==> config.mk <==
export PLATFORM = ihp-sg13g2
export DESIGN_NAME = bn_param_sched
export DESIGN_NICKNAME = d
export VERILOG_FILES = /design/src/rtl/bn_pkg.sv /design/src/rtl/bn_param_bank.sv /design/src/rtl/bn_param_sched.sv
export SDC_FILE = /design/constraint.sdc
export NUM_CORES = 1
export LEC_CHECK = 0
export BUFFER_PORTS_ARGS = -buffer_cell sg13g2_buf_2
export CAP_MARGIN = 40
export CORE_AREA = 20 20 297 410
export CTS_BUF_LIST = sg13g2_buf_4 sg13g2_buf_8 sg13g2_buf_16
export CTS_CLUSTER_DIAMETER = 80
export DETAILED_ROUTE_END_ITERATION = 16
export DIE_AREA = 0 0 317 430
export PLACE_DENSITY = 0.78
export REMOVE_ABC_BUFFERS = 1
export SYNTH_ARGS = -nofsm -noshare
export SYNTH_HDL_FRONTEND = slang
export SYNTH_HIERARCHICAL = 1
export SYNTH_SLANG_ARGS = --single-unit
==> constraint.sdc <==
create_clock -name clk -period 14.9 [get_ports clk]
set_input_delay 2.98 -clock clk [delete_from_list [all_inputs] [get_ports clk]]
set_output_delay 2.98 -clock clk [all_outputs]
set_load 0.02 [all_outputs]
==> src/rtl/bn_pkg.sv <==
// Shared state encoding, default geometry and cfg_data field layout for the
// batch-norm parameter sequencer.
package bn_pkg;

  typedef enum logic [1:0] {
    EMPTY = 2'd0,
    RUN   = 2'd1,
    PEND  = 2'd2
  } state_e;

  localparam int NO_CH_DEF     = 10;
  localparam int AB_BW_DEF     = 5;
  localparam int BW_IN_DEF     = 12;
  localparam int FRAME_LEN_DEF = 128;

  function automatic int cfg_width(input int ab_bw, input int bw_in);
    return 2 * ab_bw + 2 * bw_in;
  endfunction

  localparam int CFG_W = cfg_width(AB_BW_DEF, BW_IN_DEF);

  // cfg_data = {x_max, x_min, b, a} with a at the LSBs
  function automatic int off_a();
    return 0;
  endfunction

  function automatic int off_b(input int ab_bw);
    return ab_bw;
  endfunction

  function automatic int off_x_min(input int ab_bw);
    return 2 * ab_bw;
  endfunction

  function automatic int off_x_max(input int ab_bw, input int bw_in);
    return 2 * ab_bw + bw_in;
  endfunction

endpackage

==> src/rtl/bn_param_bank.sv <==
// Shadow/active parameter register file: one shadow channel written per cfg word,
// whole shadow copied into the active bank on swap_i (visible the next cycle).
module bn_param_bank
  import bn_pkg::*;
#(
  parameter  int NO_CH = NO_CH_DEF,
  parameter  int AB_BW = AB_BW_DEF,
  parameter  int BW_IN = BW_IN_DEF,
  localparam int CHW   = (NO_CH > 1) ? $clog2(NO_CH) : 1,
  localparam int CW    = cfg_width(AB_BW, BW_IN)
) (
  input  logic                   clk,
  input  logic                   rst,
  input  logic                   wr_en_i,
  input  logic [CHW-1:0]         wr_ch_i,
  input  logic [CW-1:0]          wr_word_i,
  input  logic                   swap_i,
  output logic [NO_CH*AB_BW-1:0] act_a_o,
  output logic [NO_CH*AB_BW-1:0] act_b_o,
  output logic [NO_CH*BW_IN-1:0] act_x_min_o,
  output logic [NO_CH*BW_IN-1:0] act_x_max_o
);

  localparam int OA  = off_a();
  localparam int OB  = off_b(AB_BW);
  localparam int OXL = off_x_min(AB_BW);
  localparam int OXH = off_x_max(AB_BW, BW_IN);

  logic [NO_CH*AB_BW-1:0] sh_a_q, sh_a_d, sh_b_q, sh_b_d;
  logic [NO_CH*BW_IN-1:0] sh_xl_q, sh_xl_d, sh_xh_q, sh_xh_d;
  logic [NO_CH*AB_BW-1:0] act_a_q, act_a_d, act_b_q, act_b_d;
  logic [NO_CH*BW_IN-1:0] act_xl_q, act_xl_d, act_xh_q, act_xh_d;

  always_comb begin
    sh_a_d   = sh_a_q;
    sh_b_d   = sh_b_q;
    sh_xl_d  = sh_xl_q;
    sh_xh_d  = sh_xh_q;
    act_a_d  = act_a_q;
    act_b_d  = act_b_q;
    act_xl_d = act_xl_q;
    act_xh_d = act_xh_q;
    if (wr_en_i) begin
      sh_a_d[wr_ch_i*AB_BW +: AB_BW]  = wr_word_i[OA +: AB_BW];
      sh_b_d[wr_ch_i*AB_BW +: AB_BW]  = wr_word_i[OB +: AB_BW];
      sh_xl_d[wr_ch_i*BW_IN +: BW_IN] = wr_word_i[OXL +: BW_IN];
      sh_xh_d[wr_ch_i*BW_IN +: BW_IN] = wr_word_i[OXH +: BW_IN];
    end
    // The FSM never writes and swaps in the same cycle, so the old shadow is the full set.
    if (swap_i) begin
      act_a_d  = sh_a_q;
      act_b_d  = sh_b_q;
      act_xl_d = sh_xl_q;
      act_xh_d = sh_xh_q;
    end
  end

  always_ff @(posedge clk or posedge rst) begin
    if (rst) begin
      sh_a_q   <= '0;
      sh_b_q   <= '0;
      sh_xl_q  <= '0;
      sh_xh_q  <= '0;
      act_a_q  <= '0;
      act_b_q  <= '0;
      act_xl_q <= '0;
      act_xh_q <= '0;
    end else begin
      sh_a_q   <= sh_a_d;
      sh_b_q   <= sh_b_d;
      sh_xl_q  <= sh_xl_d;
      sh_xh_q  <= sh_xh_d;
      act_a_q  <= act_a_d;
      act_b_q  <= act_b_d;
      act_xl_q <= act_xl_d;
      act_xh_q <= act_xh_d;
    end
  end

  assign act_a_o     = act_a_q;
  assign act_b_o     = act_b_q;
  assign act_x_min_o = act_xl_q;
  assign act_x_max_o = act_xh_q;

endmodule

==> src/rtl/bn_param_sched.sv <==
// Loads per-channel BN/ReLU/quant parameters into a shadow bank and swaps them in only at
// an activation frame boundary; vectors pass through combinationally, gated by in_rdy.
module bn_param_sched
  import bn_pkg::*;
#(
  parameter int NO_CH     = NO_CH_DEF,
  parameter int AB_BW     = AB_BW_DEF,
  parameter int BW_IN     = BW_IN_DEF,
  parameter int FRAME_LEN = FRAME_LEN_DEF
) (
  input  logic                               clk,
  input  logic                               rst,
  input  logic                               cfg_vld,
  output logic                               cfg_rdy,
  input  logic                               cfg_last,
  input  logic [cfg_width(AB_BW, BW_IN)-1:0] cfg_data,
  input  logic                               in_vld,
  output logic                               in_rdy,
  input  logic [NO_CH*BW_IN-1:0]             in_data,
  output logic                               bn_vld,
  output logic [NO_CH*BW_IN-1:0]             bn_data,
  output logic [NO_CH*AB_BW-1:0]             bn_a,
  output logic [NO_CH*AB_BW-1:0]             bn_b,
  output logic [NO_CH*BW_IN-1:0]             bn_x_min,
  output logic [NO_CH*BW_IN-1:0]             bn_x_max,
  output logic                               frame_done,
  output logic                               cfg_err
);

  localparam int CHW = (NO_CH > 1) ? $clog2(NO_CH) : 1;
  localparam int FCW = $clog2(FRAME_LEN);
  localparam logic [CHW-1:0] LAST_CH  = CHW'(NO_CH - 1);
  localparam logic [FCW-1:0] LAST_POS = FCW'(FRAME_LEN - 1);

  state_e         state_q, state_d;
  logic [CHW-1:0] ch_cnt_q, ch_cnt_d;
  logic [FCW-1:0] frame_cnt_q, frame_cnt_d;
  logic           frame_done_q, frame_done_d;
  logic           cfg_err_q, cfg_err_d;
  logic           cfg_acc, in_acc, swap, last_ch;

  always_comb begin
    state_d      = state_q;
    ch_cnt_d     = ch_cnt_q;
    frame_cnt_d  = frame_cnt_q;
    frame_done_d = 1'b0;
    cfg_err_d    = cfg_err_q;
    cfg_rdy      = 1'b0;
    in_rdy       = 1'b0;
    swap         = 1'b0;
    last_ch      = (ch_cnt_q == LAST_CH);

    unique case (state_q)
      EMPTY: cfg_rdy = 1'b1;
      RUN: begin
        cfg_rdy = 1'b1;
        in_rdy  = 1'b1;
      end
      PEND: begin
        // Swap cycle is a one-vector bubble so no vector sees a half-updated bank.
        swap   = (frame_cnt_q == '0);
        in_rdy = !swap;
        if (swap) state_d = RUN;
      end
      default: state_d = EMPTY;
    endcase

    cfg_acc = cfg_vld && cfg_rdy;
    in_acc  = in_vld && in_rdy;

    if (cfg_acc) begin
      if (cfg_last && last_ch) begin
        ch_cnt_d = '0;
        state_d  = PEND;
      end else if (cfg_last || last_ch) begin
        ch_cnt_d  = '0;
        cfg_err_d = 1'b1;
      end else begin
        ch_cnt_d = ch_cnt_q + 1'b1;
      end
    end

    if (in_acc) begin
      frame_done_d = (frame_cnt_q == LAST_POS);
      frame_cnt_d  = (frame_cnt_q == LAST_POS) ? '0 : frame_cnt_q + 1'b1;
    end
  end

  always_ff @(posedge clk or posedge rst) begin
    if (rst) begin
      state_q      <= EMPTY;
      ch_cnt_q     <= '0;
      frame_cnt_q  <= '0;
      frame_done_q <= 1'b0;
      cfg_err_q    <= 1'b0;
    end else begin
      state_q      <= state_d;
      ch_cnt_q     <= ch_cnt_d;
      frame_cnt_q  <= frame_cnt_d;
      frame_done_q <= frame_done_d;
      cfg_err_q    <= cfg_err_d;
    end
  end

  bn_param_bank #(
    .NO_CH (NO_CH),
    .AB_BW (AB_BW),
    .BW_IN (BW_IN)
  ) u_bank (
    .clk         (clk),
    .rst         (rst),
    .wr_en_i     (cfg_acc),
    .wr_ch_i     (ch_cnt_q),
    .wr_word_i   (cfg_data),
    .swap_i      (swap),
    .act_a_o     (bn_a),
    .act_b_o     (bn_b),
    .act_x_min_o (bn_x_min),
    .act_x_max_o (bn_x_max)
  );

  assign bn_vld     = in_acc;
  assign bn_data    = in_data;
  assign frame_done = frame_done_q;
  assign cfg_err    = cfg_err_q;

endmodule

==> flow_summary.toml, run 1 <==
[min_path]
hold_depth = 2
hold_start = "u_bank/sh_a_q[14]$_DFFE_PP0P_"
min_to = "u_bank/sh_a_q[14]$_DFFE_PP0P_"
hold_path_class = "reg -> reg"

[layout]
syn2layout_area_growth_pct = 14.51
fin_util_pct = 55.89
final_common_cell = "dfrbpq_1"
fin_nets = 2788
layout_common_cells = "dfrbpq_1, mux2_1, buf_2, buf_1, nand2_1"
insertedDiodeCount = 0
fin_area_sq_mm = 0.05958
drive_gt1_share_pct = 19.66

[sta]
finalHoldViolations = 0
rsz0062_at_grt = "no"
worst_pin_slew_ns = 0.7709
finClkSkew_ns = 0.01093
finalSetupViolations = 0
timing.final.ws_setup_ns = 8.622
slew_headroom_pct = 69.25
final_max_slew_viol_count = 0
fanout_violations = 1
fin_crit_ns = 6.278
finalSetupTns_ns = 0
fmax_ghz = 0.1593
finalCritPeriodShare_pct = 42.13

[floorplanning]
fp.dieH_um = 430
core_sq_mm = 0.1066
die_area_sq_mm = 0.1363
dieWidth_um = 317
row_count = 102
num_tap_cells = 0
initial_utilization_pct = 48.81
ioPinCount = 624

[detailed_routing]
ant_nets = 0
vias_per_cell = 6.959
dr.pass1.iters = 5
metal2_length_um = 58210
routed-wl-metal4_um = 2925
dr.max_layer_used = "Metal5"
wl_per_cell_um = 49.25
drc = 0
drtIter0Drc = 949
metal3_length_um = 61820
wl_um = 130000
via_count = 18370

[global_routing]
grt_pass1_vias = 19610
grt_overflow = 0
grt_max_degree = 17
antenna_found_initial = 0
grt_pass1_wl_um = 181600
grt_usage_pct = 12.15

[clocking]
cts_setup_buffers = 0
cts_tree = "done"
cts_htree_levels = 4
cts_root_buffer = "buf_16"
cts_sinks = 695
clock_latency_ns = 0.34
post_cts_resized = 0
path_clk_slew_ns = 0.02
cts_max_path_buffers = 3
cts_buffers = 106
ctsHoldBuffers = 0

[synth]
ys.flop_type = "dfrbpq_1"
synth_top_area_cell = "dfrbpq_1"
post_synth_num_cell_types = 35
syn-cell-area_sq_mm = 0.05204
synthCells = 2146
synth.avg_cell_area_sq_um = 24.25
ys_warn_count = 4
synth_top_area_share_pct = 65.43
synth_seq_area_share_pct = 65.43
synth-seq-cells = 695
synth_area_leaders = "dfrbpq_1, mux2_1, nand2_1"

[critical_path]
regToRegEndpoint = "u_bank/act_x_max_o[2]$_DFFE_PP0P_"
crit_arrival_ns = 3.30
startpoint_type = "primary input"
path_class = "in -> out"
rr_worst_depth = 9
critPathMaxFanout = 3
r2r_start = "frame_cnt_q[3]$_DFFE_PP0P_"
cp.required_ns = 11.92
critPathCaptureType = "output pin"
r2r_slack_ns = 12.02

[placed_design]
place_ws_ns = 8.631
io_buffers = 383
dp_hpwl_um = 101600
dpl_cell_area_sq_mm = 0.05437
gp_congestion = 0.5714

[power]
cellPowerDensity_mw_per_mm2 = 80.64
ir_drop_mv = 1.219
leakagePower_nw = 3432

[run_status]
failed_checks = "max-fanout violations"
status = "complete, but fails checks"

[job]
max_cap_viol_count = 0
## layout make-up
| type | count | area [sq um] |
|---|---|---|
| timing repair buffer | 672 | 5572 |
| multi-input combinational | 1123 | 14580 |
| sequential | 695 | 34050 |
| inverter | 31 | 174.2 |
| clock inverter | 5 | 38.10 |
| clock buffer | 114 | 5171 |
| fill | 5114 | 47020 |
## critical path: stages
cell     delay, ns
buf_2         0.07
o21ai_1       0.08
inv_1         0.06
buf_2         0.10
## cells by family after synthesis
kind of cell           share of synthesized area (%)
AO/OA/AOI/OAI                                  4.740
XOR/XNOR                                      0.2232
buffers and inverters                          6.548
flip-flops                                     65.43
multiplexers                                   17.57
AND/OR/NAND/NOR                                5.481
## where the power goes
group | internal, mW | switching, mW
logic | 0.110 | 0.154
registers | 2.80 | 0.0753
clock network | 1.11 | 0.552
total | 4.02 | 0.782
## how the worst max path moves through the flow
stage / startpoint / depth (start not counted) / endpoint
floorplan: rst / 1 / u_bank/act_a_o[0]$_DFFE_PP0P_
global placement: in_vld / 4 / bn_vld
detailed placement: in_vld / 4 / bn_vld
CTS: in_vld / 4 / bn_vld
global route: in_vld / 4 / bn_vld
finish: in_vld / 4 / bn_vld
## per-stage QoR
step                total power [mW]  hold WS, ns  instances
finish                         4.805       0.2830       2640
global route                   4.908       0.2890       2640
CTS                            4.807       0.2770       2640
detailed placement             3.154       0.2751       2521
global placement               3.137       0.2722       2521
floorplan                      3.143       0.2621       1849
## per-layer routing
| metal | GRT usage [%] | vias up |
|---|---|---|
| Metal1 | - | 8774 |
| Metal2 | 25.42 | 9067 |
| Metal3 | 20.58 | 451 |
| Metal4 | 0.3779 | 80 |
| Metal5 | 2.429 | - |
## state kept, by name, summed over array words and instances (netlist names)
name                count
state_q                 2
frame_done              1
frame_cnt_q             7
u_bank/act_b_o         50
u_bank/sh_b_q          50
u_bank/act_a_o         50
u_bank/sh_xh_q        120
u_bank/act_x_max_o    120
u_bank/sh_a_q          50
cfg_err                 1
ch_cnt_q                4
u_bank/sh_xl_q        120
u_bank/act_x_min_o    120
## Yosys cell counts (all sizes together) (10+ instances only)
| cell type | instances |
|---|---|
| nor2b | 10 |
| o21ai | 189 |
| dfrbpq | 695 |
| mux2 | 504 |
| buf | 297 |
| nor2 | 34 |
| a21oi | 19 |
| or2 | 10 |
| nand3 | 27 |
| inv | 31 |
| a22oi | 32 |
| nand2 | 239 |
Power figures use the tool's default switching activity.
==> run 2, diff against run 1 <==
--- a/config.mk
+++ b/config.mk
@@ -7,12 +7,12 @@
 export LEC_CHECK = 0
 export BUFFER_PORTS_ARGS = -buffer_cell sg13g2_buf_2
 export CAP_MARGIN = 40
-export CORE_AREA = 20 20 297 410
+export CORE_AREA = 20 20 281 388
 export CTS_BUF_LIST = sg13g2_buf_4 sg13g2_buf_8 sg13g2_buf_16
 export CTS_CLUSTER_DIAMETER = 80
 export DETAILED_ROUTE_END_ITERATION = 16
-export DIE_AREA = 0 0 317 430
-export PLACE_DENSITY = 0.78
+export DIE_AREA = 0 0 301 408
+export PLACE_DENSITY = 0.83
 export REMOVE_ABC_BUFFERS = 1
 export SYNTH_ARGS = -nofsm -noshare
 export SYNTH_HDL_FRONTEND = slang
==> constraint.sdc (replaced) <==
create_clock -name clk -period 6.6 [get_ports clk]
set_input_delay 1.32 -clock clk [delete_from_list [all_inputs] [get_ports clk]]
set_output_delay 1.32 -clock clk [all_outputs]
set_load 0.02 [all_outputs]
==> run 2 against run 1 <==
Against the previous run: the run still ends with max-fanout violations unresolved; via count grew 1.3%; clock power up 130%; non-clock buffer count rose by 1; largest cell class unchanged; sequential cell count is the same; clock-buffer cell count is 3 higher; sequential power is 130% higher; critical path type is now in -> reg; cell area hardly changed; worst hold slack about the same.
==> flow_summary.toml, run 2 (synthesis results as in run 1) <==
[run_status]
status = "complete, but fails checks"
failed_checks = "max-fanout violations"

[global_routing]
grt_max_degree = 17
antenna_found_initial = 0
grt_pass1_wl_um = 183400
grt_pass1_vias = 19720
grt_usage_pct = 13.66
grt_overflow = 0

[clocking]
cts_root_buffer = "buf_16"
cts_htree_levels = 4
ctsHoldBuffers = 0
cts_max_path_buffers = 3
clock_latency_ns = 0.35
post_cts_resized = 0
cts_buffers = 106
cts_sinks = 695
cts_tree = "done"
path_clk_slew_ns = 0.02
cts_setup_buffers = 0

[detailed_routing]
metal3_length_um = 59370
ant_nets = 0
wl_um = 130700
dr.pass1.iters = 5
vias_per_cell = 7.048
via_count = 18610
drtIter0Drc = 979
drc = 0
wl_per_cell_um = 49.52
routed-wl-metal4_um = 3407
metal2_length_um = 60730

[power]
p_seq_share_pct = 59.7
comb_power_share_pct = 5.5
leakagePower_nw = 2695
switchingPower_mw = 1.778
p_int_mw = 9.103
power.total_mw = 10.88
ir_drop_mv = 13.91
sw_frac_of_total_pct = 16.34
p_clk_share_pct = 34.7
cellPowerDensity_mw_per_mm2 = 182.5

[layout]
insertedDiodeCount = 0
drive_gt1_share_pct = 19.73
fin_cells = 2640
multi_input_area_sq_mm = 0.01458
nFillCells = 4074
layout_common_cells = "dfrbpq_1, mux2_1, buf_2, buf_1, nand2_1"
final_common_cell = "dfrbpq_1"
syn2layout_area_growth_pct = 14.60
fin_nets = 2789
register_area_sq_mm = 0.03405

[sta]
rsz0062_at_grt = "no"
final_max_slew_viol_count = 0
finalSetupViolations = 0
finalCritPeriodShare_pct = 49.27
finalHoldViolations = 0
fmax_ghz = 0.3075
slew_headroom_pct = 75.08
fanout_violations = 1
worst_pin_slew_ns = 0.6248
finClkSkew_ns = 0.02619
fin_crit_ns = 3.252

[critical_path]
path_buf_inv = 5
max_stage_delay_ns = 0.41
cp_num_cells = 9
critPathCaptureType = "flip-flop"
rr_worst_depth = 11
path_class = "in -> reg"
critPathMaxFanout = 8
path_common_cell = "buf_1"
cp_slowest_cell = "nor2_1"
critPathTopFamily = "buffers and inverters"
startpoint_type = "primary input"
cp.required_ns = 6.82
crit_arrival_ns = 3.48
crit_chain = "buf_2 -> nand2b_2 -> inv_1 -> nand3b_1 -> nor2_1 -> buf_1 -> buf_1 -> buf_1 -> mux2_1"

[min_path]
hold_depth = 2
hold_path_class = "reg -> reg"

[floorplanning]
ioPinCount = 624
die_area_sq_mm = 0.1228
initial_utilization_pct = 55.02
fp.dieH_um = 408
dieWidth_um = 301
row_count = 96
num_tap_cells = 0
core_sq_mm = 0.09458

[placed_design]
gp_congestion = 0.5620
io_buffers = 383
dp_hpwl_um = 100800
dp.cells = 2522

[job]
max_cap_viol_count = 0
==> run 2: metal layers <==
| metal | up-vias | global-route usage, % | share of wire [%] |
|---|---|---|---|
| Metal5 | - | 2.786 | 5.5 |
| Metal4 | 78 | 0.4566 | 2.6 |
| Metal3 | 525 | 22.17 | 45 |
| Metal2 | 9217 | 29.61 | 46 |
| Metal1 | 8788 | - | - |
==> run 2: area by class of cell <==
type | instances | share of cell area, %
clock buffers | 117 | 8.790
clock inverters | 1 | 0.01217
inverters | 31 | 0.2921
multi-input cells | 1123 | 24.45
flip-flops and latches | 695 | 57.10
repair buffers | 673 | 9.356
==> run 2: through the flow <==
step                      area (sq um)  worst slack (ns)  utilization, %   TNS, ns  hold WS, ns
after floorplan                  48800            -6.329               -  -6099.55       0.2621
after global placement           54380             3.112           57.50         0       0.2719
after detailed placement         54380             3.030           57.50         0       0.2765
after CTS                        59630             3.406           63.05         0       0.2832
after global routing             59630             3.295           63.05         0       0.2495
final                            59630             3.348           63.05         0       0.2833
==> run 2: power groups by stage <==
stage | clock network (mW) | logic [mW] | registers, mW
finish | 3.78 | 0.603 | 6.50
global route | 3.93 | 0.658 | 6.53
detailed placement | 0 | 0.589 | 6.54
global placement | 0 | 0.562 | 6.52
floorplan | 0 | 0.393 | 6.70
CTS | 3.78 | 0.599 | 6.50
==> run 2: worst paths after layout <==
kind,endpoint,slack [ns],startpoint
max,u_bank/sh_xh_q[80]$_DFFE_PP0P_,3.35,cfg_vld
min,u_bank/sh_xl_q[30]$_DFFE_PP0P_,0.28,u_bank/sh_xl_q[30]$_DFFE_PP0P_
max reg2reg,u_bank/act_x_max_o[71]$_DFFE_PP0P_,3.72,frame_cnt_q[3]$_DFFE_PP0P_
min reg2reg,u_bank/sh_xl_q[30]$_DFFE_PP0P_,0.28,u_bank/sh_xl_q[30]$_DFFE_PP0P_
max in group asynchronous,u_bank/sh_a_q[46]$_DFFE_PP0P_,3.72,rst
min in group asynchronous,frame_cnt_q[4]$_DFFE_PP0P_,1.39,rst
==> run 2: worst min-delay path, cell delays in order (launching register included) <==
cell      delay (ns)
dfrbpq_1        0.18
nand2_1         0.04
o21ai_1         0.04
==> run 3, diff against run 2 <==
--- a/config.mk
+++ b/config.mk
@@ -5,14 +5,15 @@
 export SDC_FILE = /design/constraint.sdc
 export NUM_CORES = 1
 export LEC_CHECK = 0
+export ABC_AREA = 1
 export BUFFER_PORTS_ARGS = -buffer_cell sg13g2_buf_2
 export CAP_MARGIN = 40
-export CORE_AREA = 20 20 281 388
+export CORE_AREA = 20 20 298 411
 export CTS_BUF_LIST = sg13g2_buf_4 sg13g2_buf_8 sg13g2_buf_16
 export CTS_CLUSTER_DIAMETER = 80
 export DETAILED_ROUTE_END_ITERATION = 16
-export DIE_AREA = 0 0 301 408
-export PLACE_DENSITY = 0.83
+export DIE_AREA = 0 0 318 431
+export PLACE_DENSITY = 0.79
 export REMOVE_ABC_BUFFERS = 1
 export SYNTH_ARGS = -nofsm -noshare
 export SYNTH_HDL_FRONTEND = slang
==> constraint.sdc (replaced) <==
create_clock -name clk -period 2.95 [get_ports clk]
set_input_delay 0.59 -clock clk [delete_from_list [all_inputs] [get_ports clk]]
set_output_delay 0.59 -clock clk [all_outputs]
set_load 0.02 [all_outputs]
==> run 3 against run 2 <==
Against the previous run: the run still ends with max-fanout violations unresolved; final cell count is 18% higher; area after synthesis increased by 2.6%; die area increased by 12%; sequential cell count did not move; via count is 12% higher; clock skew shrank 0.017 ns; sequential power grew 130%; critical endpoint is now u_bank/sh_xh_q[91]$_DFFE_PP0P_; largest cell class unchanged.
==> flow_summary.toml, run 3 <==
[sta]
slew_headroom_pct = 82.80
finalCritPeriodShare_pct = 67.28
fanout_violations = 1
finClkSkew_ns = 0.009624
finalSetupTns_ns = 0
finalSetupViolations = 0
timing.final.ws_setup_ns = 0.9653
finalHoldViolations = 0
rsz0062_at_grt = "no"
fmax_ghz = 0.5039
fin_crit_ns = 1.985
final_max_slew_viol_count = 0
hold_ws_ns = 0.2913
worst_pin_slew_ns = 0.4312

[critical_path]
cp.required_ns = 3.15
path_class = "reg -> reg"
critPathMaxFanout = 8
path_common_cell = "buf_1"
critPathCaptureType = "flip-flop"
critPathTopFamily = "buffers and inverters"
cp_slowest_cell = "dfrbpq_1"
cp_num_cells = 10
crit_chain = "buf_1 -> inv_8 -> nor2_1 -> inv_2 -> nor3_2 -> inv_2 -> buf_1 -> buf_1 -> nand2_1 -> nand2_1"
startpoint_type = "flip-flop"
rr_worst_depth = 10
crit_arrival_ns = 2.19
max_stage_delay_ns = 0.28
path_buf_inv = 6

[global_routing]
grt_usage_pct = 13.08
grt_pass1_wl_um = 195400
grt_overflow = 0
grt_max_degree = 17
grt_pass1_vias = 21380
antenna_found_initial = 0

[synth]
synth.most_common_cell = "dfrbpq_1"
ys_warn_count = 4
ys.flop_type = "dfrbpq_1"
synthCells = 2588
syn-cell-area_sq_mm = 0.05340
synth_area_leaders = "dfrbpq_1, mux2_1, nand2_1"
synth_top_area_share_pct = 63.76
synth_seq_area_share_pct = 63.76
synth.avg_cell_area_sq_um = 20.63
synth_common_cells = "dfrbpq_1, nand2_1, mux2_1"
synth-seq-cells = 695
synth_top_area_cell = "dfrbpq_1"
post_synth_num_cell_types = 28

[layout]
fin_util_pct = 57.13
layout_common_cells = "dfrbpq_1, nand2_1, buf_2, mux2_1, buf_1"
insertedDiodeCount = 0
syn2layout_area_growth_pct = 14.45
nFillCells = 5237
drive_gt1_share_pct = 19.03
register_area_sq_mm = 0.03405
final_common_cell = "dfrbpq_1"
multi_input_area_sq_mm = 0.01526
fin_nets = 3254

[power]
cellPowerDensity_mw_per_mm2 = 412.1
ir_drop_mv = 12.60
power.total_mw = 25.18
leakagePower_nw = 3336

[floorplanning]
fp.dieH_um = 431
initial_utilization_pct = 49.92
num_tap_cells = 0
core_sq_mm = 0.1070
row_count = 102
dieWidth_um = 318
die_area_sq_mm = 0.1371
ioPinCount = 624

[placed_design]
io_buffers = 383
place_ws_ns = 0.7173
dp_hpwl_um = 110700
gp_congestion = 0.5808

[job]
max_cap_viol_count = 0

[run_status]
status = "complete, but fails checks"
failed_checks = "max-fanout violations"

[clocking]
post_cts_resized = 0
clock_latency_ns = 0.34
cts_buffers = 106
path_clk_slew_ns = 0.03
cts_max_path_buffers = 3
ctsHoldBuffers = 0
cts_sinks = 695
cts_tree = "done"
cts_root_buffer = "buf_16"
cts_htree_levels = 4
cts_setup_buffers = 0

[detailed_routing]
wl_per_cell_um = 45.12
dr.pass1.iters = 5
vias_per_cell = 6.720
drtIter0Drc = 1470
ant_nets = 0
drc = 0
via_count = 20870
wl_um = 140100

[min_path]
hold_path_class = "reg -> reg"
hold_depth = 2
[run 3: worst paths after layout]
| kind | end | slack (ns) | start |
|---|---|---|---|
| min in group asynchronous | ch_cnt_q[1]$_DFFE_PP0P_ | 0.65 | rst |
| min | u_bank/sh_xh_q[90]$_DFFE_PP0P_ | 0.29 | u_bank/sh_xh_q[90]$_DFFE_PP0P_ |
| min reg2reg | u_bank/sh_xh_q[90]$_DFFE_PP0P_ | 0.29 | u_bank/sh_xh_q[90]$_DFFE_PP0P_ |
| max | u_bank/sh_xh_q[91]$_DFFE_PP0P_ | 0.97 | ch_cnt_q[2]$_DFFE_PP0P_ |
| max in group asynchronous | u_bank/act_x_min_o[27]$_DFFE_PP0P_ | 1.33 | rst |
| max reg2reg | u_bank/sh_xh_q[91]$_DFFE_PP0P_ | 0.97 | ch_cnt_q[2]$_DFFE_PP0P_ |
[run 3: cell families after synthesis]
family                    synth area share [%]
DFF                                      63.76
AOI/OAI and AO/OA                        3.710
buffers and inverters                    7.652
and+or+nand+nor                          14.04
muxes                                    10.70
xor gates and xnor gates                0.1359
[run 3: worst reg2reg max path, stage by stage, from the launching register on]
cell	delay, ns
dfrbpq_1	0.28
buf_1	0.21
inv_8	0.05
nor2_1	0.14
inv_2	0.06
nor3_2	0.24
inv_2	0.17
buf_1	0.26
buf_1	0.24
nand2_1	0.09
nand2_1	0.09
[run 3: stage by stage]
| step | area (sq um) | instances |
|---|---|---|
| after global placement | 55890 | 2987 |
| after CTS | 61110 | 3106 |
| after detailed placement | 55890 | 2987 |
| after floorplan | 49940 | 2283 |
| after global routing | 61110 | 3106 |
| final | 61110 | 3106 |
[run 3: area by class of cell]
class	instances	area share [%]
Sequential cell	695	55.71
Multi-Input combinational cell	1492	24.98
Timing Repair Buffer	704	9.744
Clock buffer	115	8.500
Clock inverter	4	0.04750
Inverter	96	1.021
[run 3: layer usage]
metal / routed length (um) / GRT usage (%) / vias to the layer above
Metal1: - / - / 9957
Metal2: 61530 / 27.68 / 10040
Metal3: 62870 / 20.74 / 749
Metal4: 5910 / 0.8962 / 126
Metal5: 9818 / 3.386 / -
[run 3: power by group]
group	switching [mW]	internal (mW)
Combinational	1.18	0.593
Sequential	0.482	14.5
Clock	2.81	5.63
Total	4.47	20.7
